The PDK used here is IHP SG13G2 with a modified .lib file: the timing, capacitance and power values were changed, while the .lef, .gds and wire RC files are unchanged. All results below are for the modified .lib, and differ from what the original PDK gives.

## src/rtl/systolic_tile_scheduler.sv

```systemverilog
// systolic_tile_scheduler: walks i/j/k tiles of an MxM matmul; start_i/dim_i/base_*_i in, tile addresses/sizes/accum with new_data_o pulse out, tile_done_i back, busy_o/done_o/err_o status
module systolic_tile_scheduler #(
  parameter int N = 4,
  parameter int ADDR_W = 12,
  parameter int MAX_DIM = 32
) (
  input  logic              clk,
  input  logic              rst,
  input  logic              start_i,
  input  logic [5:0]        dim_i,
  input  logic [ADDR_W-1:0] base_a_i,
  input  logic [ADDR_W-1:0] base_b_i,
  input  logic [ADDR_W-1:0] base_c_i,
  input  logic              tile_done_i,
  output logic              new_data_o,
  output logic [ADDR_W-1:0] addr_a_o,
  output logic [ADDR_W-1:0] addr_b_o,
  output logic [ADDR_W-1:0] addr_c_o,
  output logic [5:0]        row_stride_o,
  output logic [3:0]        tile_m_o,
  output logic [3:0]        tile_n_o,
  output logic [3:0]        tile_k_o,
  output logic              accum_o,
  output logic              busy_o,
  output logic              done_o,
  output logic              err_o
);
  localparam int LG = $clog2(N);
  localparam logic [7:0] N8 = 8'(N);
  typedef enum logic [2:0] {IDLE, SETUP, ISSUE, WAIT, ADVANCE, FINISH} state_t;
  state_t state_q;
  logic [5:0] m_q;
  logic [4:0] t_q, i_q, j_q, k_q;
  logic [ADDR_W-1:0] base_a_q, base_b_q, base_c_q, nm_q, io_q, jo_q, ko_q, kr_q;
  logic new_data_q, busy_q, done_q, err_q;
  logic [7:0] rem_m, rem_n, rem_k;
  logic legal, k_last, j_last, i_last;
  always_comb begin
    legal = m_q != 6'd0 && {1'b0, m_q} <= 7'(MAX_DIM);
    k_last = k_q == t_q - 5'd1;
    j_last = j_q == t_q - 5'd1;
    i_last = i_q == t_q - 5'd1;
    rem_m = {2'b0, m_q} - ({3'b0, i_q} << LG);
    rem_n = {2'b0, m_q} - ({3'b0, j_q} << LG);
    rem_k = {2'b0, m_q} - ({3'b0, k_q} << LG);
  end
  assign tile_m_o = rem_m > N8 ? 4'(N) : rem_m[3:0];
  assign tile_n_o = rem_n > N8 ? 4'(N) : rem_n[3:0];
  assign tile_k_o = rem_k > N8 ? 4'(N) : rem_k[3:0];
  assign addr_a_o = base_a_q + io_q + ko_q;
  assign addr_b_o = base_b_q + kr_q + jo_q;
  assign addr_c_o = base_c_q + io_q + jo_q;
  assign row_stride_o = m_q;
  assign accum_o = k_q != 5'd0;
  assign new_data_o = new_data_q;
  assign busy_o = busy_q;
  assign done_o = done_q;
  assign err_o = err_q;
  always_ff @(posedge clk) begin
    if (rst) begin
      state_q <= IDLE;
      m_q <= '0;
      t_q <= '0;
      i_q <= '0;
      j_q <= '0;
      k_q <= '0;
      base_a_q <= '0;
      base_b_q <= '0;
      base_c_q <= '0;
      nm_q <= '0;
      io_q <= '0;
      jo_q <= '0;
      ko_q <= '0;
      kr_q <= '0;
      new_data_q <= 1'b0;
      busy_q <= 1'b0;
      done_q <= 1'b0;
      err_q <= 1'b0;
    end else begin
      new_data_q <= 1'b0;
      done_q <= 1'b0;
      case (state_q)
        IDLE: if (start_i) begin
          m_q <= dim_i;
          base_a_q <= base_a_i;
          base_b_q <= base_b_i;
          base_c_q <= base_c_i;
          err_q <= 1'b0;
          busy_q <= 1'b1;
          state_q <= SETUP;
        end
        SETUP: begin
          t_q <= 5'(({1'b0, m_q} + 7'(N - 1)) >> LG);
          nm_q <= ADDR_W'(m_q) << LG;
          i_q <= '0;
          j_q <= '0;
          k_q <= '0;
          io_q <= '0;
          jo_q <= '0;
          ko_q <= '0;
          kr_q <= '0;
          state_q <= legal ? ISSUE : FINISH;
          new_data_q <= legal;
          done_q <= !legal;
          err_q <= !legal;
        end
        ISSUE: state_q <= WAIT;
        WAIT: if (tile_done_i) state_q <= ADVANCE;
        ADVANCE: begin
          state_q <= (k_last && j_last && i_last) ? FINISH : ISSUE;
          new_data_q <= !(k_last && j_last && i_last);
          done_q <= k_last && j_last && i_last;
          // counters freeze on the last tile so outputs keep its values until the next job
          if (!k_last) begin
            k_q <= k_q + 5'd1;
            ko_q <= ko_q + ADDR_W'(N);
            kr_q <= kr_q + nm_q;
          end else if (!j_last) begin
            k_q <= '0;
            ko_q <= '0;
            kr_q <= '0;
            j_q <= j_q + 5'd1;
            jo_q <= jo_q + ADDR_W'(N);
          end else if (!i_last) begin
            k_q <= '0;
            ko_q <= '0;
            kr_q <= '0;
            j_q <= '0;
            jo_q <= '0;
            i_q <= i_q + 5'd1;
            io_q <= io_q + nm_q;
          end
        end
        FINISH: begin
          busy_q <= 1'b0;
          state_q <= IDLE;
        end
        default: state_q <= IDLE;
      endcase
    end
  end
endmodule

```

## config.mk

```make
export PLATFORM = ihp-sg13g2
export DESIGN_NAME = systolic_tile_scheduler
export DESIGN_NICKNAME = d
export VERILOG_FILES = /design/src/rtl/systolic_tile_scheduler.sv
export SDC_FILE = /design/constraint.sdc
export NUM_CORES = 1
export LEC_CHECK = 0
export BUFFER_PORTS_ARGS = -buffer_cell sg13g2_buf_2
export CAP_MARGIN = 0
export CORE_MARGIN = 20
export CORE_UTILIZATION = 52
export CTS_CLUSTER_SIZE = 8
export DETAILED_ROUTE_END_ITERATION = 10
export LIB_FILES = /design/modified/sg13g2_stdcell_typ_1p20V_25C.lib
export PLACE_DENSITY_LB_ADDON = 0.2
export SLEW_MARGIN = 0
export SYNTH_ARGS = -nofsm -noshare
export SYNTH_HDL_FRONTEND = slang
export SYNTH_SLANG_ARGS = --single-unit
```

## constraint.sdc

```tcl
create_clock -name clk -period 11.1 [get_ports clk]
set_clock_uncertainty 0.2 [all_clocks]
set_input_delay 2.22 -clock clk [delete_from_list [all_inputs] [get_ports clk]]
set_output_delay 2.22 -clock clk [all_outputs]
set_load 0.005 [all_outputs]
```

## ihp-sg13g2_excerpts/config.mk

```make
# From ihp-sg13g2/config.mk (excerpt)
# The design's config.mk overrides what is set with ?=.
export DONT_USE_CELLS += \
sg13g2_lgcp_1 \
sg13g2_sighold \
sg13g2_slgcp_1 \
sg13g2_dfrbp_2
export IO_PLACER_V ?= Metal2
export IO_PLACER_H ?= Metal3
export CORE_MARGIN ?= 17.5
export PLACE_DENSITY ?= 0.65
export MIN_ROUTING_LAYER    ?= Metal2
export MAX_ROUTING_LAYER    ?= Metal5
```

## ihp-sg13g2_excerpts/tech.lef

```lef
# From ihp-sg13g2/lef/sg13g2_tech.lef (excerpt)
LAYER Metal2
  TYPE ROUTING ;
  DIRECTION VERTICAL ;
  PITCH 0.48 ;
  WIDTH 0.20 ;
END Metal2
LAYER Metal3
  TYPE ROUTING ;
  DIRECTION HORIZONTAL ;
  PITCH 0.42 ;
  WIDTH 0.20 ;
END Metal3
LAYER Metal4
  TYPE ROUTING ;
  DIRECTION VERTICAL ;
  PITCH 0.48 ;
  WIDTH 0.20 ;
END Metal4
LAYER Metal5
  TYPE ROUTING ;
  DIRECTION HORIZONTAL ;
  PITCH 0.42 ;
  WIDTH 0.20 ;
END Metal5
# From ihp-sg13g2/lef/sg13g2_stdcell.lef (excerpt)
SITE CoreSite
  CLASS CORE ;
  SIZE 0.48 BY 3.78 ;
END CoreSite
```

## ihp-sg13g2_excerpts/setRC.tcl

```tcl
# From ihp-sg13g2/setRC.tcl (excerpt)
# kohm/um and pF/um, for estimates until the routed wires are extracted.
set_layer_rc -layer Metal2 -resistance 2.53519E-03 -capacitance 1.69121E-04
set_layer_rc -layer Metal3 -resistance 1.54329E-03 -capacitance 1.82832E-04
set_layer_rc -layer Metal4 -resistance 6.31424E-04 -capacitance 1.66454E-04
set_layer_rc -layer Metal5 -resistance 6.84051E-04 -capacitance 8.57431E-05
set_wire_rc -signal -resistance 2.07259E-03 -capacitance 1.73072E-04
set_wire_rc -clock -resistance 2.48603E-03 -capacitance 1.44812E-04
```

## ihp-sg13g2_excerpts/modified/cells.lib

```liberty
/* Modified .lib (not the original IHP SG13G2 values) */
/* Excerpt of the modified library that the flow read. It holds, for a selection of cell families,
   the type with the most total area after synthesis (run 1). It also covers part of the worst setup
   path after layout (run 1). Delay tables are given for some arcs of that path, cut to the rows and
   columns near its slews and loads. Of an arc's conditions, only those that set its delay on the
   path are kept. The other tables are samples, cut to their first index points. Other cells,
   attributes and tables are omitted. */
/* /design/modified/sg13g2_stdcell_typ_1p20V_25C.lib (modified) */
library (sg13g2_stdcell_typ_1p20V_25C) {
  delay_model : table_lookup;
  capacitive_load_unit (1,pf);
  leakage_power_unit : "1pW";
  time_unit : "1ns";
  voltage_unit : "1V";
  nom_voltage : 1.2;
  power_lut_template (POWER_7x7ds1) {
    variable_1 : input_transition_time;
    variable_2 : total_output_net_capacitance;
  }
  lu_table_template (TIMING_DELAY_7x7ds1) {
    variable_1 : input_net_transition;
    variable_2 : total_output_net_capacitance;
  }
  power_lut_template (passive_POWER_7x1ds1) {
    variable_1 : input_transition_time;
  }
  cell (sg13g2_a21oi_1) {
    area : 9.072;
    cell_leakage_power : 117.911;
    pin (Y) {
      direction : "output";
      function : "!((A1*A2)+B1)";
      max_capacitance : 0.3;
    }
    pin (A1) {
      direction : "input";
      capacitance : 0.00244128;
    }
    pin (A2) {
      direction : "input";
      capacitance : 0.00247009;
    }
    pin (B1) {
      direction : "input";
      capacitance : 0.00233141;
    }
  }
  cell (sg13g2_a221oi_1) {
    area : 14.5152;
    pin (Y) {
      direction : "output";
      function : "!((A1*A2)+(B1*B2)+C1)";
      max_capacitance : 0.3;
      timing () {
        related_pin : "B2";
        timing_sense : negative_unate;
        timing_type : combinational;
        when : "(A1 * !A2 * B1 * !C1)";
        cell_rise (TIMING_DELAY_7x7ds1) {
          index_1 ("0.0966, 0.174, 0.3294");
          index_2 ("0.001, 0.0234, 0.039");
          values ( \
            "0.192136, 0.476002, 0.669998", \
            "0.222059, 0.513721, 0.707953", \
            "0.267983, 0.586544, 0.784341" \
          );
        }
      }
    }
    pin (A1) {
      direction : "input";
      capacitance : 0.00240291;
    }
    pin (A2) {
      direction : "input";
      capacitance : 0.002432;
    }
    pin (B1) {
      direction : "input";
      capacitance : 0.00236887;
    }
    pin (B2) {
      direction : "input";
      capacitance : 0.00244668;
    }
    pin (C1) {
      direction : "input";
      capacitance : 0.00231328;
    }
  }
  cell (sg13g2_and2_1) {
    area : 9.072;
    cell_leakage_power : 100.455;
    pin (X) {
      direction : "output";
      function : "(A*B)";
      max_capacitance : 0.3;
      timing () {
        related_pin : "A";
        timing_sense : positive_unate;
        timing_type : combinational;
        cell_rise (TIMING_DELAY_7x7ds1) {
          index_1 ("0.0186, 0.0966");
          index_2 ("0.001, 0.0234, 0.039");
          values ( \
            "0.110717, 0.225587, 0.298571", \
            "0.164474, 0.280969, 0.353826" \
          );
        }
      }
    }
    pin (A) {
      direction : "input";
      capacitance : 0.00236458;
    }
    pin (B) {
      direction : "input";
      capacitance : 0.00235859;
    }
  }
  cell (sg13g2_buf_1) {
    area : 7.2576;
    cell_leakage_power : 138.999;
    pin (X) {
      direction : "output";
      function : "A";
      max_capacitance : 0.3;
    }
    pin (A) {
      direction : "input";
      capacitance : 0.00221812;
    }
  }
  cell (sg13g2_buf_2) {
    area : 9.072;
    pin (X) {
      direction : "output";
      function : "A";
      max_capacitance : 0.6;
      timing () {
        related_pin : "A";
        timing_sense : positive_unate;
        timing_type : combinational;
        cell_rise (TIMING_DELAY_7x7ds1) {
          index_1 ("0.0966, 0.174");
          index_2 ("0.001, 0.0468");
          values ( \
            "0.148678, 0.26191", \
            "0.187195, 0.302782" \
          );
        }
      }
    }
    pin (A) {
      direction : "input";
      capacitance : 0.00256687;
    }
  }
  cell (sg13g2_dfrbpq_1) {
    area : 48.9888;
    cell_leakage_power : 449.254;
    pin (Q) {
      direction : "output";
      function : "IQ";
      max_capacitance : 0.3;
      timing () {
        related_pin : "CLK";
        timing_sense : non_unate;
        timing_type : rising_edge;
        cell_fall (TIMING_DELAY_7x7ds1) {
          index_1 ("0.0186, 0.0966");
          index_2 ("0.0234, 0.039, 0.0648");
          values ( \
            "0.313677, 0.365596, 0.451288", \
            "0.370279, 0.422404, 0.508051" \
          );
        }
      }
    }
    pin (CLK) {
      direction : "input";
      capacitance : 0.00224344;
      internal_power () {
        rise_power (passive_POWER_7x1ds1) {
          index_1 ("0.0186, 0.0966, 0.174");
          values ( \
            "0.00850604, 0.00820859, 0.00822891" \
          );
        }
      }
    }
    pin (D) {
      direction : "input";
      capacitance : 0.00114989;
    }
    pin (RESET_B) {
      direction : "input";
      capacitance : 0.00412019;
    }
    ff (IQ,IQN) {
      clear : "RESET_B'";
      clocked_on : "CLK";
      next_state : "D";
    }
  }
  cell (sg13g2_inv_1) {
    area : 5.4432;
    cell_leakage_power : 73.7137;
    pin (Y) {
      direction : "output";
      function : "!(A)";
      max_capacitance : 0.3;
      timing () {
        related_pin : "A";
        timing_sense : negative_unate;
        timing_type : combinational;
        cell_rise (TIMING_DELAY_7x7ds1) {
          index_1 ("0.0186, 0.0966");
          index_2 ("0.001, 0.0234, 0.039");
          values ( \
            "0.0248833, 0.102725, 0.155046", \
            "0.0481984, 0.154129, 0.208534" \
          );
        }
      }
    }
    pin (A) {
      direction : "input";
      capacitance : 0.00301082;
    }
  }
  cell (sg13g2_mux2_1) {
    area : 18.144;
    cell_leakage_power : 224.168;
    pin (X) {
      direction : "output";
      function : "(!S*A0)+(S*A1)";
      max_capacitance : 0.3;
      timing () {
        related_pin : "S";
        timing_sense : negative_unate;
        timing_type : combinational;
        when : "(A0 * !A1)";
        cell_fall (TIMING_DELAY_7x7ds1) {
          index_1 ("0.3294, 0.6408, 1.263");
          index_2 ("0.001, 0.0234");
          values ( \
            "0.248398, 0.321637", \
            "0.297943, 0.371208", \
            "0.366564, 0.440627" \
          );
        }
      }
    }
    pin (A0) {
      direction : "input";
      capacitance : 0.00208541;
    }
    pin (A1) {
      direction : "input";
      capacitance : 0.00216346;
    }
    pin (S) {
      direction : "input";
      capacitance : 0.00378773;
    }
  }
  cell (sg13g2_nand2_1) {
    area : 7.2576;
    cell_leakage_power : 69.8712;
    pin (Y) {
      direction : "output";
      function : "!(A*B)";
      max_capacitance : 0.3;
      internal_power () {
        related_pin : "B";
        rise_power (POWER_7x7ds1) {
          index_1 ("0.0186, 0.0966");
          index_2 ("0.001, 0.0234");
          values ( \
            "0.00109335, 0.00117604", \
            "0.00100784, 0.00109974" \
          );
        }
      }
    }
    pin (A) {
      direction : "input";
      capacitance : 0.00242418;
    }
    pin (B) {
      direction : "input";
      capacitance : 0.00250162;
    }
  }
  cell (sg13g2_nand4_1) {
    area : 10.8864;
    pin (Y) {
      direction : "output";
      function : "!(A*B*C*D)";
      max_capacitance : 0.3;
      timing () {
        related_pin : "B";
        timing_sense : negative_unate;
        timing_type : combinational;
        cell_fall (TIMING_DELAY_7x7ds1) {
          index_1 ("0.0966, 0.174, 0.3294");
          index_2 ("0.001, 0.0234");
          values ( \
            "0.141773, 0.410588", \
            "0.168683, 0.454929", \
            "0.207565, 0.535569" \
          );
        }
      }
    }
    pin (A) {
      direction : "input";
      capacitance : 0.00241167;
    }
    pin (B) {
      direction : "input";
      capacitance : 0.00252869;
    }
    pin (C) {
      direction : "input";
      capacitance : 0.00254442;
    }
    pin (D) {
      direction : "input";
      capacitance : 0.00251945;
    }
  }
  cell (sg13g2_nor2_1) {
    area : 7.2576;
    cell_leakage_power : 54.7295;
    pin (Y) {
      direction : "output";
      function : "!(A+B)";
      max_capacitance : 0.3;
    }
    pin (A) {
      direction : "input";
      capacitance : 0.0026758;
    }
    pin (B) {
      direction : "input";
      capacitance : 0.00256877;
    }
  }
  cell (sg13g2_nor4_2) {
    area : 21.7728;
    pin (Y) {
      direction : "output";
      function : "!(A+B+C+D)";
      max_capacitance : 0.6;
      timing () {
        related_pin : "A";
        timing_sense : negative_unate;
        timing_type : combinational;
        cell_rise (TIMING_DELAY_7x7ds1) {
          index_1 ("0.0186, 0.0966");
          index_2 ("0.001, 0.0468");
          values ( \
            "0.177926, 0.617782", \
            "0.218656, 0.659392" \
          );
        }
      }
    }
    pin (A) {
      direction : "input";
      capacitance : 0.00506781;
    }
    pin (B) {
      direction : "input";
      capacitance : 0.0050311;
    }
    pin (C) {
      direction : "input";
      capacitance : 0.00499141;
    }
    pin (D) {
      direction : "input";
      capacitance : 0.00486989;
    }
  }
  cell (sg13g2_o21ai_1) {
    area : 9.072;
    cell_leakage_power : 122.841;
    pin (Y) {
      direction : "output";
      function : "!((A1+A2)*B1)";
      max_capacitance : 0.3;
      timing () {
        related_pin : "A1";
        timing_sense : negative_unate;
        timing_type : combinational;
        cell_rise (TIMING_DELAY_7x7ds1) {
          index_1 ("0.0186, 0.0966, 0.174");
          index_2 ("0.001, 0.0234, 0.039");
          values ( \
            "0.122988, 0.411474, 0.609011", \
            "0.175441, 0.471099, 0.669156", \
            "0.209547, 0.522128, 0.72091" \
          );
        }
      }
    }
    pin (A1) {
      direction : "input";
      capacitance : 0.00367499;
    }
    pin (A2) {
      direction : "input";
      capacitance : 0.00364125;
    }
    pin (B1) {
      direction : "input";
      capacitance : 0.0034985;
    }
  }
  cell (sg13g2_or2_1) {
    area : 9.072;
    cell_leakage_power : 89.6181;
    pin (X) {
      direction : "output";
      function : "(A+B)";
      max_capacitance : 0.3;
      timing () {
        related_pin : "B";
        timing_sense : positive_unate;
        timing_type : combinational;
        cell_fall (TIMING_DELAY_7x7ds1) {
          index_1 ("0.0186, 0.0966");
          index_2 ("0.001, 0.0234, 0.039");
          values ( \
            "0.0997789, 0.174922, 0.216515", \
            "0.136853, 0.213, 0.25497" \
          );
        }
      }
    }
    pin (A) {
      direction : "input";
      capacitance : 0.00212313;
    }
    pin (B) {
      direction : "input";
      capacitance : 0.00197552;
    }
  }
  cell (sg13g2_tiehi) {
    area : 7.2576;
    cell_leakage_power : 45.8722;
    pin (L_HI) {
      direction : "output";
      function : "1";
    }
  }
  cell (sg13g2_xnor2_1) {
    area : 14.5152;
    cell_leakage_power : 235.668;
    pin (Y) {
      direction : "output";
      function : "!(A^B)";
      max_capacitance : 0.3;
      timing () {
        related_pin : "A";
        timing_sense : positive_unate;
        timing_type : combinational;
        when : "B";
        cell_rise (TIMING_DELAY_7x7ds1) {
          index_1 ("0.174, 0.3294, 0.6408");
          index_2 ("0.001, 0.0234, 0.039");
          values ( \
            "0.180151, 0.281058, 0.343899", \
            "0.224264, 0.328359, 0.391232", \
            "0.285218, 0.399483, 0.46207" \
          );
        }
      }
      internal_power () {
        related_pin : "B";
        rise_power (POWER_7x7ds1) {
          index_1 ("0.0186, 0.0966");
          index_2 ("0.001, 0.0234");
          values ( \
            "0.00485234, 0.00483218", \
            "0.00464666, 0.00474282" \
          );
        }
      }
    }
    pin (A) {
      direction : "input";
      capacitance : 0.00455365;
    }
    pin (B) {
      direction : "input";
      capacitance : 0.00412153;
    }
  }
}
```

Results with the modified .lib:
## After elaboration in Yosys (flattened, before gate mapping)

Cells that the tools add are included.

| storage, ports and cells | value |
|---|---|
| bits in registers | 123 |
| input port bits | 46 |
| output and inout bits | 59 |
| word-level logic and storage cells | 111 |

| operators by class | value |
|---|---|
| add/sub/neg operators | 18 |
| magnitude comparators | 4 |
| eq/ne operators | 15 |
| muxes and demuxes | 38 |
| reduce and logical (&&, ||, !) cells | 18 |

Operators by type and width:

| kind | number |
|---|---|
| $mux 12 | 9 |
| $pmux 12 s2 | 4 |
| $add 12x12->12 | 6 |
| $mux 5 | 8 |
| $pmux 5 s2 | 3 |
| $add 12x3->12 const B | 2 |
| $add 12x8->12 | 2 |
| $gt 8x3->1 const B | 3 |
| $sub 6x7->8 | 3 |
| $add 5x1->5 const B | 3 |
| $eq 5x5->1 | 3 |
| $pmux 3 s5 | 1 |
| $mux 3 | 4 |
| $mux 4 | 3 |
| $ne 2x2->1 const B | 5 |
| $reduce_and 2->1 | 5 |
| $pmux 1 s2 | 4 |
| $add 6x2->7 const B | 1 |
| $eq 3x2->1 const B | 2 |
| $eq 3x3->1 const B | 2 |
| $le 6x6->1 const B | 1 |
| $reduce_bool 2->1 | 3 |
| $reduce_bool 6->1 | 1 |
| $reduce_bool 5->1 | 1 |
| 10 further kinds | 14 |

## Logic depth before layout (Yosys ltp)

Gate-level depths: netlist (run 1).

| depth | value |
|---|---|
| depth after elaboration | 6 |
| gate-level depth with buffers | 15 |
| mapped depth without buffers | 12 |

## Worst setup path after synthesis (run 1)

Ideal clock, no wire load.

| timing | value |
|---|---|
| kind | register to output |
| start | register kr_q[2] |
| end | output addr_b_o[11] |
| data arrival time | 3.290 ns |
| setup slack | 5.390 ns |
| cell stages (with the launch flop) | 15 |
| path buffers | 2 |
| cells stage by stage | dfrbpq_1 -> buf_8 -> o21ai_1 -> nand4_1 -> buf_4 -> a221oi_1 -> a221oi_1 -> a21o_1 -> o21ai_1 -> nand3_1 -> a221oi_1 -> mux2_1 -> or2_1 -> nor4_2 -> xnor2_1 |

| between the ends | value |
|---|---|
| cells in the longest elaborated chain, start to end | 2 |

Ends and longest elaborated chain:

| item | line | RTL |
|---|---|---|
| from (decl) | 34 | `logic [ADDR_W-1:0] base_a_q, base_b_q, base_c_q, nm_q, io_q, jo_q, ko_q, kr_q;` |
| from (signal assigned) | 117 | `kr_q <= kr_q + nm_q;` |
| $add 12x12->12 (2 in a row) | 51 | `assign addr_b_o = base_b_q + kr_q + jo_q;` |
| to (decl) | 17 | `output logic [ADDR_W-1:0] addr_b_o,` |

No other way between the ends.

## Final worst setup path (run 1)

| timing | value |
|---|---|
| start | register jo_q[2] |
| end | output addr_b_o[11] |

| between the ends | value |
|---|---|
| cells in the longest elaborated chain, start to end | 1 |

Ends and longest elaborated chain:

| item | line | RTL |
|---|---|---|
| from (decl) | 34 |  |
| from (signal assigned) | 123 | `jo_q <= jo_q + ADDR_W'(N);` |
| $add 12x12->12 | 51 |  |

No other way between the ends.

## The excerpt's cells in the synthesized netlist (run 1)

Cells by type:

| library cell | number | area (um^2) |
|---|---|---|
| dfrbpq_1 | 115 | 5633.7 |
| xnor2_1 | 116 | 1683.8 |
| nand2_1 | 176 | 1277.3 |
| a21oi_1 | 122 | 1106.8 |
| nor2_1 | 142 | 1030.6 |
| o21ai_1 | 84 | 762.0 |
| buf_1 | 104 | 754.8 |
| a221oi_1 | 18 | 261.3 |
| inv_1 | 45 | 244.9 |
| and2_1 | 23 | 208.7 |
| or2_1 | 21 | 190.5 |
| nand4_1 | 17 | 185.1 |
| mux2_1 | 9 | 163.3 |
| buf_2 | 8 | 72.6 |
| nor4_2 | 2 | 43.5 |
| tiehi | 1 | 7.3 |
| other types (21) | 239 | 2822.3 |
| all cells | 1242 | 16448.4 |

## Cell delays on the worst setup path of the routed design (run 1)

Extracted parasitics: loads include the wires, and delays are computed at the effective capacitance, not at the whole load.

| launch | value |
|---|---|
| kind | register to output |
| clock arrival at the launching flip-flop | 0.6277 ns |

Arc by arc:

| library cell | arc | edges | wire delay to the input (ns) | slew at the input (ns) | fanout | output load (pF) | arc delay (ns) |
|---|---|---|---|---|---|---|---|
| dfrbpq_1 | CLK to Q | rise to fall | 0.0000 | 0.0364 | 7 | 0.0301 | 0.3488 |
| buf_1 | A to X | fall to fall | 0.0000 | 0.1466 | 5 | 0.0260 | 0.2568 |
| o21ai_1 | B1 to Y | fall to rise | 0.0007 | 0.1392 | 4 | 0.0127 | 0.2102 |
| nand4_1 | B to Y | rise to fall | 0.0001 | 0.3047 | 5 | 0.0192 | 0.4623 |
| a221oi_1 | B1 to Y | fall to rise | 0.0002 | 0.3886 | 2 | 0.0062 | 0.3286 |
| a221oi_1 | A2 to Y | rise to fall | 0.0000 | 0.2453 | 3 | 0.0097 | 0.2488 |
| a21o_1 | B1 to X | fall to fall | 0.0001 | 0.1759 | 2 | 0.0100 | 0.2442 |
| o21ai_1 | A1 to Y | fall to rise | 0.0001 | 0.0693 | 4 | 0.0138 | 0.3246 |
| nand3_1 | B to Y | rise to fall | 0.0001 | 0.3197 | 3 | 0.0091 | 0.2709 |
| a221oi_1 | B2 to Y | fall to rise | 0.0000 | 0.1969 | 3 | 0.0144 | 0.4062 |
| mux2_1 | S to X | rise to fall | 0.0002 | 0.3479 | 1 | 0.0036 | 0.2599 |
| or2_1 | B to X | fall to fall | 0.0000 | 0.0418 | 1 | 0.0059 | 0.1271 |
| nor4_2 | A to Y | fall to rise | 0.0000 | 0.0420 | 1 | 0.0052 | 0.2309 |
| xnor2_1 | A to Y | rise to rise | 0.0000 | 0.1873 | 1 | 0.0032 | 0.1936 |
| buf_2 | A to X | rise to rise | 0.0000 | 0.1113 | 1 | 0.0080 | 0.1734 |

| end of the path | value |
|---|---|
| data arrival time | 4.7160 ns |
| data required time | 8.6800 ns |
| setup slack | 3.9640 ns |

Results with the modified .lib:
==> results of run 1 <==
## per-layer routing
metal | vias to the layer above | global-route usage | wire length (um)
Metal5 | - | 0 | 0
Metal4 | 0 | 0 | 834
Metal3 | 148 | 0.129 | 12600
Metal2 | 3606 | 0.235 | 18000
Metal1 | 4488 | - | -
## state kept, by name, indices dropped and copies added (netlist names), 3 cells and up
signal	count
base_b_q	12
io_q	10
t_q	5
k_q	5
j_q	5
i_q	5
jo_q	10
nm_q	6
kr_q	10
state_q	3
base_a_q	12
ko_q	10
row_stride_o	6
base_c_q	12
## layout make-up
type	instances	area [sq um]
tie	118	856
multi-input combinational	955	9430
clock buffer	62	1600
inverter	45	245
sequential	115	5630
timing repair buffer	160	1340
fill	1683	11800
## path summary, 6_finish.rpt
path | from | to
min | base_a_q[0] | base_a_q[0]
min reg2reg | base_a_q[0] | base_a_q[0]
max | jo_q[2] | addr_b_o[11]
max reg2reg | t_q[2] | io_q[11]
## cell families after synthesis
group           synth area share
simple gates               0.258
mux                       0.0111
buf+inv                   0.0835
xor+xnor                   0.139
flops                      0.343
other cells             0.000882
compound gates             0.164
## report_power, final
part           internal [mW]  switching (mW)
combinational          0.105           0.194
clock                  0.381           0.162
sequential             0.484          0.0393
## critical path, delay by kind of cell (launching register included)
family / cells / cell delay [ps]
xor+xnor: 1 / 190
simple gates: 4 / 1090
compound gates: 6 / 1760
buf+inv: 2 / 430
mux: 1 / 260
flops: 1 / 350
## through the flow
| stage | hold WS (ps) | power, mW | instance area (sq um) |
|---|---|---|---|
| after floorplan | 218 | 0.720 | 17300 |
| after global placement | 236 | 0.824 | 17500 |
| after detailed placement | 243 | 0.830 | 17500 |
| after CTS | 258 | 1.38 | 19100 |
| after global routing | 286 | 1.45 | 19100 |
| final | 254 | 1.37 | 19100 |
## cells in the final DEF (no fill, tap or decap), types with 4 or more instances in the layout
cell type,n
a21oi_1,122
inv_1,45
a22oi_1,24
or2_1,21
nand2_1,176
mux2_1,9
xnor2_1,116
a221oi_1,18
a21o_1,21
nor4_1,4
nand2b_1,31
or3_1,6
buf_8,33
dfrbpq_1,115
buf_1,72
nand4_1,17
buf_16,16
and2_1,23
o21ai_1,84
and3_1,5
xor2_1,42
nor2b_1,10
buf_2,101
nor3_1,36
nand3_1,29
or4_1,4
nor2_1,142
tiehi,115
==> impl_results.md, run 1 <==
* Placed Cells at 1,393
* Worst rel slew slack at 0.543
* Setup slack at placement at 4680 ps
* Diode count at 0
* Well tap count at 0
* Share of cells above drive strength 1 at 0.110
* ANT nets after route at 0
* Fin cells at 1,455
* Drt first pass iters at 5
* Mean routed wirelength per cell at 21.5 um
* Ys flop type: dfrbpq_1
* Period utilization at 0.643
* Worst Reg-to-Reg Cells at 11
* CTS Buffer Depth at 3
* Worst Tran Pin Value at 1150 ps
* Most common cell in the netlist: nand2_1
* Final worst setup slack at 3960 ps
* Total CTS buffers at 49
* Yosys warning count at 1
* Crit start category: flip-flop
* CTS Hold Bufs at 0
* Netlist Area Pre-Place at 16,400 sq um
* Finished Core Util at 0.619
* Post-synth top area share at 0.343
* Pins over their fanout limit at 1
* Synth area leader: dfrbpq_1
* Grt ovf at 0
* Gr usage total at 0.0880
* Max stage delay on crit path at 460 ps
* Commonest cells post-synth: nand2_1, nor2_1, a21oi_1
* RSZ-0062 raised after global routing: no
* CP dominant cell by count: a221oi_1
* Worst Path Arrival at 4720 ps
* HPWL after DPL at 24,500 um
* Final Max Slew Viols at 0
* Vias per cell at 5.66
* Vias in the first global route at 8,066
* Routed WL at 31,400 um
* First-pass GRT wire length at 50,200 um
* Status: finished with violations
* Minimum clock period after layout at 7140 ps
* Max-Cap Viols at 0
* IO Count at 105
* Endpoints failing hold at 0
* # DRC at 0
* Chip width at 218 um
* Die Ht at 218 um
* Slowest CP cell: nand4_1
* Worst-path cell chain: buf_1 > o21ai_1 > nand4_1 > a221oi_1 > a221oi_1 > a21o_1 > o21ai_1 > nand3_1 > a221oi_1 > mux2_1 > or2_1 > nor4_2 > xnor2_1 > buf_2
* Post-Syn Area per Cell at 13.2 sq um
* Failing checks: fanout limit
* PortBufs at 101
* P_leak at 712 nW
* Core ar. at 30,900 sq um
* Root buffer cell: buf_8
* HP Class: flip-flop to flip-flop
* Initial Utilization at 0.533
* Final GP Congestion at 0.514
* # resized after CTS at 0
* Required time of the critical path at 8680 ps
* Total setup buffers inserted after CTS at 0
* Post-synth cell types at 37
* Worst Path Max Fanout at 7
* Setup violators final at 0
* H-tree depth at 5
* DR iter-0 viols at 396
* Worst hold path stage count at 2
* Register-to-register path setup slack at 6810 ps
* Clock sink count at 115
* Largest net degree at the start of global routing at 17
* Cell Rows at 46
* NumNets Final at 1,490
* Clock latency on the worst-skew pair at 640 ps
* Initial antenna violation count at 0
* Classification of the worst setup path: flip-flop to primary output
* Reg clk slew, reported paths at 40 ps
* CTS tree: done
* DIE AREA at 47,500 sq um
* Critical path capture point type: primary output
* Final TNS setup at 0 ps
* Post-Synthesis Cells at 1,242
* Achievable Freq at 140 MHz
* Synth area leaders: dfrbpq_1, xnor2_1, nand2_1
* #FFs+latches synth at 115
* Pwr dens at 71.5 nW/um^2
* Via Count at 8,242
* P&R area growth vs syn at 16.1%
* Sequential fraction of the synthesis area at 0.343
* Worst VDD drop at 1.65 mV
No activity file was read; power rests on OpenSTA's default activity.
==> run 2: changes to the inputs <==
==> constraint.sdc (replaced) <==
create_clock -name clk -period 6.8 [get_ports clk]
set_clock_uncertainty 0.2 [all_clocks]
set_input_delay 1.36 -clock clk [delete_from_list [all_inputs] [get_ports clk]]
set_output_delay 1.36 -clock clk [all_outputs]
set_load 0.005 [all_outputs]
Results with the modified .lib:
==> run 2 against run 1 <==
Net effect:
- the flow still finishes with violations (fanout limit)
- design area is essentially flat
- critical path depth is the same
- count of clock-buffer cells in the layout unchanged
- via count grew 0.84%
- global-route usage grew 0.097 points
- core utilization barely moved
- non-clock buffer count is 2 higher
- combinational power grew 65%
- largest power group unchanged
==> impl_results.md, run 2 (synthesized netlist as in run 1, its figures left out) <==
* Status: finished with violations
* Failing checks: fanout limit
* Clock sink count at 115 (unchanged)
* Minimum clock period after layout at 6250 ps
* Most frequent cells in the layout: nand2_1, nor2_1, a21oi_1
* Critical path capture point type: primary output
* Worst Path Arrival at 4690 ps (-30 ps)
* DR iter-0 viols at 413 (+4.3%)
* P&R area growth vs syn at 16.2% (about the same)
* Metal4 WL at 729 um (-13%)
* IO Count at 105 (unchanged)
* Slowest CP cell: nand4_1
* CTS Hold Bufs at 0 (unchanged)
* Hold slack at 259 ps (+5.52 ps)
* Wire length on Metal2 at 18,100 um (+0.59%)
* Worst rel slew slack at 0.553 (+0.0108)
* NumNets Final at 1,492 (+0.13%)
* Final GP Congestion at 0.513 (-0.21%)
* Register share of total power at 0.383 (about the same)
* Worst Path Max Fanout at 6 (-1)
* Vias per cell at 5.70 (+0.70%)
* Vias in the first global route at 8,260 (+2.4%)
* Classification of the worst setup path: flip-flop to primary output
* Diode count at 0 (unchanged)
* Clock Power Share at 0.398 (about the same)
* Crit start category: flip-flop
* Die Ht at 218 um (unchanged)
* H-tree depth at 5 (unchanged)
* Top flop regs: base_a_q x12, base_b_q x12, base_c_q x12
* Chip width at 218 um (unchanged)
* PortBufs at 101 (unchanged)
* Well tap count at 0 (unchanged)
* Pins over their fanout limit at 1 (unchanged)
* Mean routed wirelength per cell at 21.6 um (+0.30%)
* Pwr dens at 117 nW/um^2 (+64%)
* HPWL after DPL at 24,700 um (+0.79%)
* Setup violators final at 0 (unchanged)
* Cell Int Power at 1.59 mW (+63%)
* Core ar. at 30,900 sq um (unchanged)
* Routed WL at 31,500 um (+0.44%)
* Worst VDD drop at 3.80 mV (+130%)
* Worst Tran Pin Value at 1120 ps (-27.1 ps)
* Root buffer cell: buf_8
* Max stage delay on crit path at 400 ps (-60 ps)
* Worst-path cell chain: buf_1 > o21ai_1 > nand4_1 > a221oi_1 > a221oi_1 > a21o_1 > o21ai_1 > nand3_1 > a221oi_1 > mux2_1 > or2_1 > nor4_2 > xnor2_1 > buf_2
* Metal2 Usage GRT at 0.235 (+0.000463)
* Reg clk slew, reported paths at 40 ps (about the same)
* Achievable Freq at 160 MHz
* Gr usage total at 0.0890 (+0.000974)
* Grt ovf at 0 (unchanged)
* Share of cells above drive strength 1 at 0.110 (-0.000151)
* Total setup buffers inserted after CTS at 0 (unchanged)
* First-pass GRT wire length at 50,900 um (+1.3%)
* Commonest non-fill, non-tap cell in the layout: nand2_1
* ANT nets after route at 0 (unchanged)
* DIE AREA at 47,500 sq um (unchanged)
* Initial Utilization at 0.533 (unchanged)
* RSZ-0062 raised after global routing: no
* HP Class: flip-flop to flip-flop
* Setup slack at placement at 1270 ps (-3410 ps)
* Cell Rows at 46 (unchanged)
* Via Count at 8,311 (+0.84%)
* Total CTS buffers at 49 (unchanged)
* P_leak at 711 nW (-0.14%)
* Drt first pass iters at 5 (unchanged)
* Endpoints failing hold at 0 (unchanged)
* # DRC at 0 (unchanged)
* Sw Ratio at 0.291 (+0.00143)
* Clock latency on the worst-skew pair at 630 ps (about the same)
* Initial antenna violation count at 0 (unchanged)
* GR Util Metal3 at 0.132 (+0.00309)
* Final worst setup slack at 546 ps (-3420 ps)
* Final Max Slew Viols at 0 (unchanged)
* # resized after CTS at 0 (unchanged)
* GR peak layer: Metal2
* Comb pwr share at 0.220 (about the same)
* CTS Buffer Depth at 3 (unchanged)
* Period utilization at 0.920
* DR WL Metal3 at 12,700 um (+1.1%)
* Required time of the critical path at 5240 ps (-3440 ps)
* Largest net degree at the start of global routing at 17 (unchanged)
* Max-Cap Viols at 0 (unchanged)
* Final TNS setup at 0 ps (unchanged)
* CP dominant cell by count: a221oi_1
* Sw Pwr at 651 uW (+64%)
* Global Route Metal4 Usage at 0 (unchanged)
* CTS tree: done
run 2: changes by cell type in the layout (fill, tap and decap cells not counted), sizes merged:
cell / previous run / this run
buf: 222 / 224
run 2: worst max-delay path: cells and delay by family (launching register included):
family | cells | cell delay [ps]
flip-flops | 1 | 300
AND/OR/NAND/NOR | 4 | 1080
AO/OA/AOI/OAI | 6 | 1860
multiplexers | 1 | 250
XOR/XNOR | 1 | 200
buffers and inverters | 2 | 390
run 2: worst paths after layout:
check | from | end | slack, ps | depth (start not counted)
worst min register to register | base_b_q[0] | base_b_q[0] | 260 | 2
worst min-delay path | base_b_q[0] | base_b_q[0] | 260 | 2
worst max register to register | t_q[2] | io_q[11] | 2410 | 11
worst max-delay path | kr_q[3] | addr_b_o[11] | 550 | 14
run 2: metal layers:
metal   vias to the layer above  share of wire
Metal1                     4495              -
Metal2                     3662           0.57
Metal3                      154           0.40
Metal5                        -              0
Metal4                        0          0.023
run 2: final cells by class:
cell class                      instances  area (sq um)
Fill cell                            1723         11800
Multi-Input combinational cell        955          9430
Sequential cell                       115          5630
Clock buffer                           62          1600
Timing Repair Buffer                  162          1360
Tie cell                              118           856
Inverter                               45           245
run 2: power groups by stage:
stage,Combinational [mW],Clock (mW),Sequential (mW)
detailed placement,0.493,0,0.865
floorplan,0.357,0,0.818
finish,0.492,0.889,0.856
global route,0.570,0.942,0.866
CTS,0.497,0.903,0.856
global placement,0.485,0,0.863
run 2: stage by stage:
stage / std cells / util / power (mW) / instance area [sq um]
floorplan: 1358 / - / 1.18 / 17300
global placement: 1395 / 0.567 / 1.35 / 17500
detailed placement: 1395 / 0.567 / 1.36 / 17500
CTS: 1457 / 0.619 / 2.26 / 19100
global route: 1457 / 0.619 / 2.38 / 19100
finish: 1457 / 0.619 / 2.24 / 19100
==> run 3: changes to the inputs <==
--- a/config.mk
+++ b/config.mk
@@ -12,6 +12,7 @@
 export CTS_CLUSTER_SIZE = 8
 export DETAILED_ROUTE_END_ITERATION = 10
 export LIB_FILES = /design/modified/sg13g2_stdcell_typ_1p20V_25C.lib
+export MAX_ROUTING_LAYER = Metal4
 export PLACE_DENSITY_LB_ADDON = 0.2
 export SLEW_MARGIN = 0
 export SYNTH_ARGS = -nofsm -noshare
Results with the modified .lib:
==> run 3 against run 2 <==
Net effect:
- the run still ends with fanout limit unresolved
- largest power group unchanged
- highest routed layer unchanged
- setup slack improved by 2.1 ps
- global-route usage rose by 3.4 points
- sequential cell count stayed put
- critical endpoint unchanged
- power about the same
- combinational power about the same
- fmax barely moved
==> impl_results.md, run 3 (synthesized netlist as in run 1, its figures left out) <==
* Status: finished with violations
* Failing checks: fanout limit
* P&R area growth vs syn at 16.2% (unchanged)
* Clock sink count at 115 (unchanged)
* Endpoints failing hold at 0 (unchanged)
* Chip width at 218 um (unchanged)
* Setup violators final at 0 (unchanged)
* Worst Path Max Fanout at 6 (unchanged)
* IO Count at 105 (unchanged)
* CTS Buffer Depth at 3 (unchanged)
* DR iter-0 viols at 444 (+7.5%)
* Placed Cells at 1,395 (unchanged)
* Well tap count at 0 (unchanged)
* HPWL after DPL at 24,700 um (unchanged)
* Worst Path Arrival at 4690 ps (about the same)
* Crit start category: flip-flop
* Total CTS buffers at 49 (unchanged)
* Stages on worst setup path at 14 (unchanged)
* # DRC at 0 (unchanged)
* Register-to-register path setup slack at 2430 ps (+20 ps)
* CTS tree: done
* Die Ht at 218 um (unchanged)
* Reg clk slew, reported paths at 40 ps (about the same)
* Fill count at 1,723 (unchanged)
* Crit path buffers/inverters at 2 (unchanged)
* Critical hold path startpoint: base_b_q[1]
* Diode count at 0 (unchanged)
* P_leak at 711 nW (unchanged)
* Period utilization at 0.919 (about the same)
* NumNets Final at 1,492 (unchanged)
* Worst Tran Pin Value at 1110 ps (-11.3 ps)
* # resized after CTS at 0 (unchanged)
* PortBufs at 101 (unchanged)
* Top flop regs: base_a_q x12, base_b_q x12, base_c_q x12
* Multi-input combinational cell area at 9430 sq um (unchanged)
* Final Max Slew Viols at 0 (unchanged)
* Total setup buffers inserted after CTS at 0 (unchanged)
* Initial Utilization at 0.533 (unchanged)
* Achievable Freq at 160 MHz (about the same)
* Commonest non-fill, non-tap cell in the layout: nand2_1
* Required time of the critical path at 5240 ps (about the same)
* ANT nets after route at 0 (unchanged)
* Worst-path cell chain: buf_1 > o21ai_1 > nand4_1 > a221oi_1 > a221oi_1 > a21o_1 > o21ai_1 > nand3_1 > a221oi_1 > mux2_1 > or2_1 > nor4_2 > xnor2_1 > buf_2
* Metal4 WL at 750 um (+2.9%)
* Worst R2R End: io_q[11]
* Share of cells above drive strength 1 at 0.110 (unchanged)
* RSZ-0062 raised after global routing: no
* Slowest CP cell: nand4_1
* Mean routed wirelength per cell at 21.6 um (-0.26%)
* FF+latch area at 5630 sq um (unchanged)
* Worst hold path stage count at 2 (unchanged)
* Via Count at 8,323 (+0.14%)
* Core ar. at 30,900 sq um (unchanged)
* Worst rel slew slack at 0.558 (+0.00453)
* CP dominant cell by count: a221oi_1
* First-pass GRT wire length at 50,900 um (about the same)
* Worst Reg-to-Reg Cells at 11 (unchanged)
* Minimum clock period after layout at 6250 ps (-2.10 ps)
* Largest net degree at the start of global routing at 17 (unchanged)
* Max-Cap Viols at 0 (unchanged)
* Most frequent cells in the layout: nand2_1, nor2_1, a21oi_1
* Final TNS setup at 0 ps (unchanged)
* Pwr dens at 117 nW/um^2 (about the same)
* Root buffer cell: buf_8
* Max stage delay on crit path at 400 ps (about the same)
* Cell Rows at 46 (unchanged)
* Classification of the worst setup path: flip-flop to primary output
* Vias per cell at 5.71 (+0.14%)
* Worst VDD drop at 3.80 mV (about the same)
* Hold Crit Endpoint: base_b_q[1]
* Vias in the first global route at 8,303 (+0.52%)
* Fin cells at 1,457 (unchanged)
* H-tree depth at 5 (unchanged)
* Pins over their fanout limit at 1 (unchanged)
* Final GP Congestion at 0.635 (+24%)
* Critical R2R Launch: t_q[2]
* HP Class: flip-flop to flip-flop
* Routed WL at 31,400 um (-0.26%)
* DR WL Metal3 at 12,700 um (+0.31%)
* CTS Hold Bufs at 0 (unchanged)
* Initial antenna violation count at 0 (unchanged)
* Drt first pass iters at 4 (-1)
* Gr usage total at 0.123 (+0.0344)
* DIE AREA at 47,500 sq um (unchanged)
* Critical path capture point type: primary output
* Wire length on Metal2 at 17,900 um (-0.80%)
* Clock latency on the worst-skew pair at 630 ps (about the same)
* Crit path max-delay family: compound AO/OA/AOI/OAI gates
* Grt ovf at 0 (unchanged)
run 3: cell counts in the layout (fill, tap and decap cells not counted):
Identical to the previous run, type by type.
run 3: how the worst max path moves through the flow:
stage,start,endpoint
3_5_place_dp,kr_q[3],addr_b_o[11]
6_report,kr_q[3],addr_b_o[11]
2_1_floorplan,kr_q[2],addr_b_o[11]
4_1_cts,kr_q[3],addr_b_o[11]
5_1_grt,kr_q[3],addr_b_o[11]
3_3_place_gp,kr_q[3],addr_b_o[11]
run 3: metrics by stage:
step                instance area [sq um]  hold slack [ps]  worst slack [ps]   util  total power [mW]
finish                              19100              259               548  0.619              2.24
global route                        19100              293               128  0.619              2.38
CTS                                 19100              262               556  0.619              2.26
detailed placement                  17500              245              1270  0.567              1.36
global placement                    17500              236              1480  0.567              1.35
floorplan                           17300              218              1950      -              1.18
run 3: layer usage:
layer,track usage,share of wire
Metal2,0.236,0.57
Metal3,0.132,0.41
Metal4,0,0.024
Metal5,-,0
run 3: report_power, final:
| part | total [mW] | switching, mW | internal [mW] |
|---|---|---|---|
| clock | 0.890 | 0.268 | 0.622 |
| combinational | 0.491 | 0.318 | 0.173 |
| sequential | 0.856 | 0.0651 | 0.790 |
| total | 2.24 | 0.651 | 1.59 |
run 3: layout make-up:
class                   count  area share
inverters                  45      0.0128
repair buffers            162      0.0711
flip-flops and latches    115       0.295
multi-input cells         955       0.493
clock buffers              62      0.0836
tie cells                 118      0.0448
run 3: worst min-delay path, delay by kind of cell (launching register included):
family | cells | cell delay, ps
DFF | 1 | 260
AOI/OAI and AO/OA | 1 | 80
and+or+nand+nor | 1 | 60
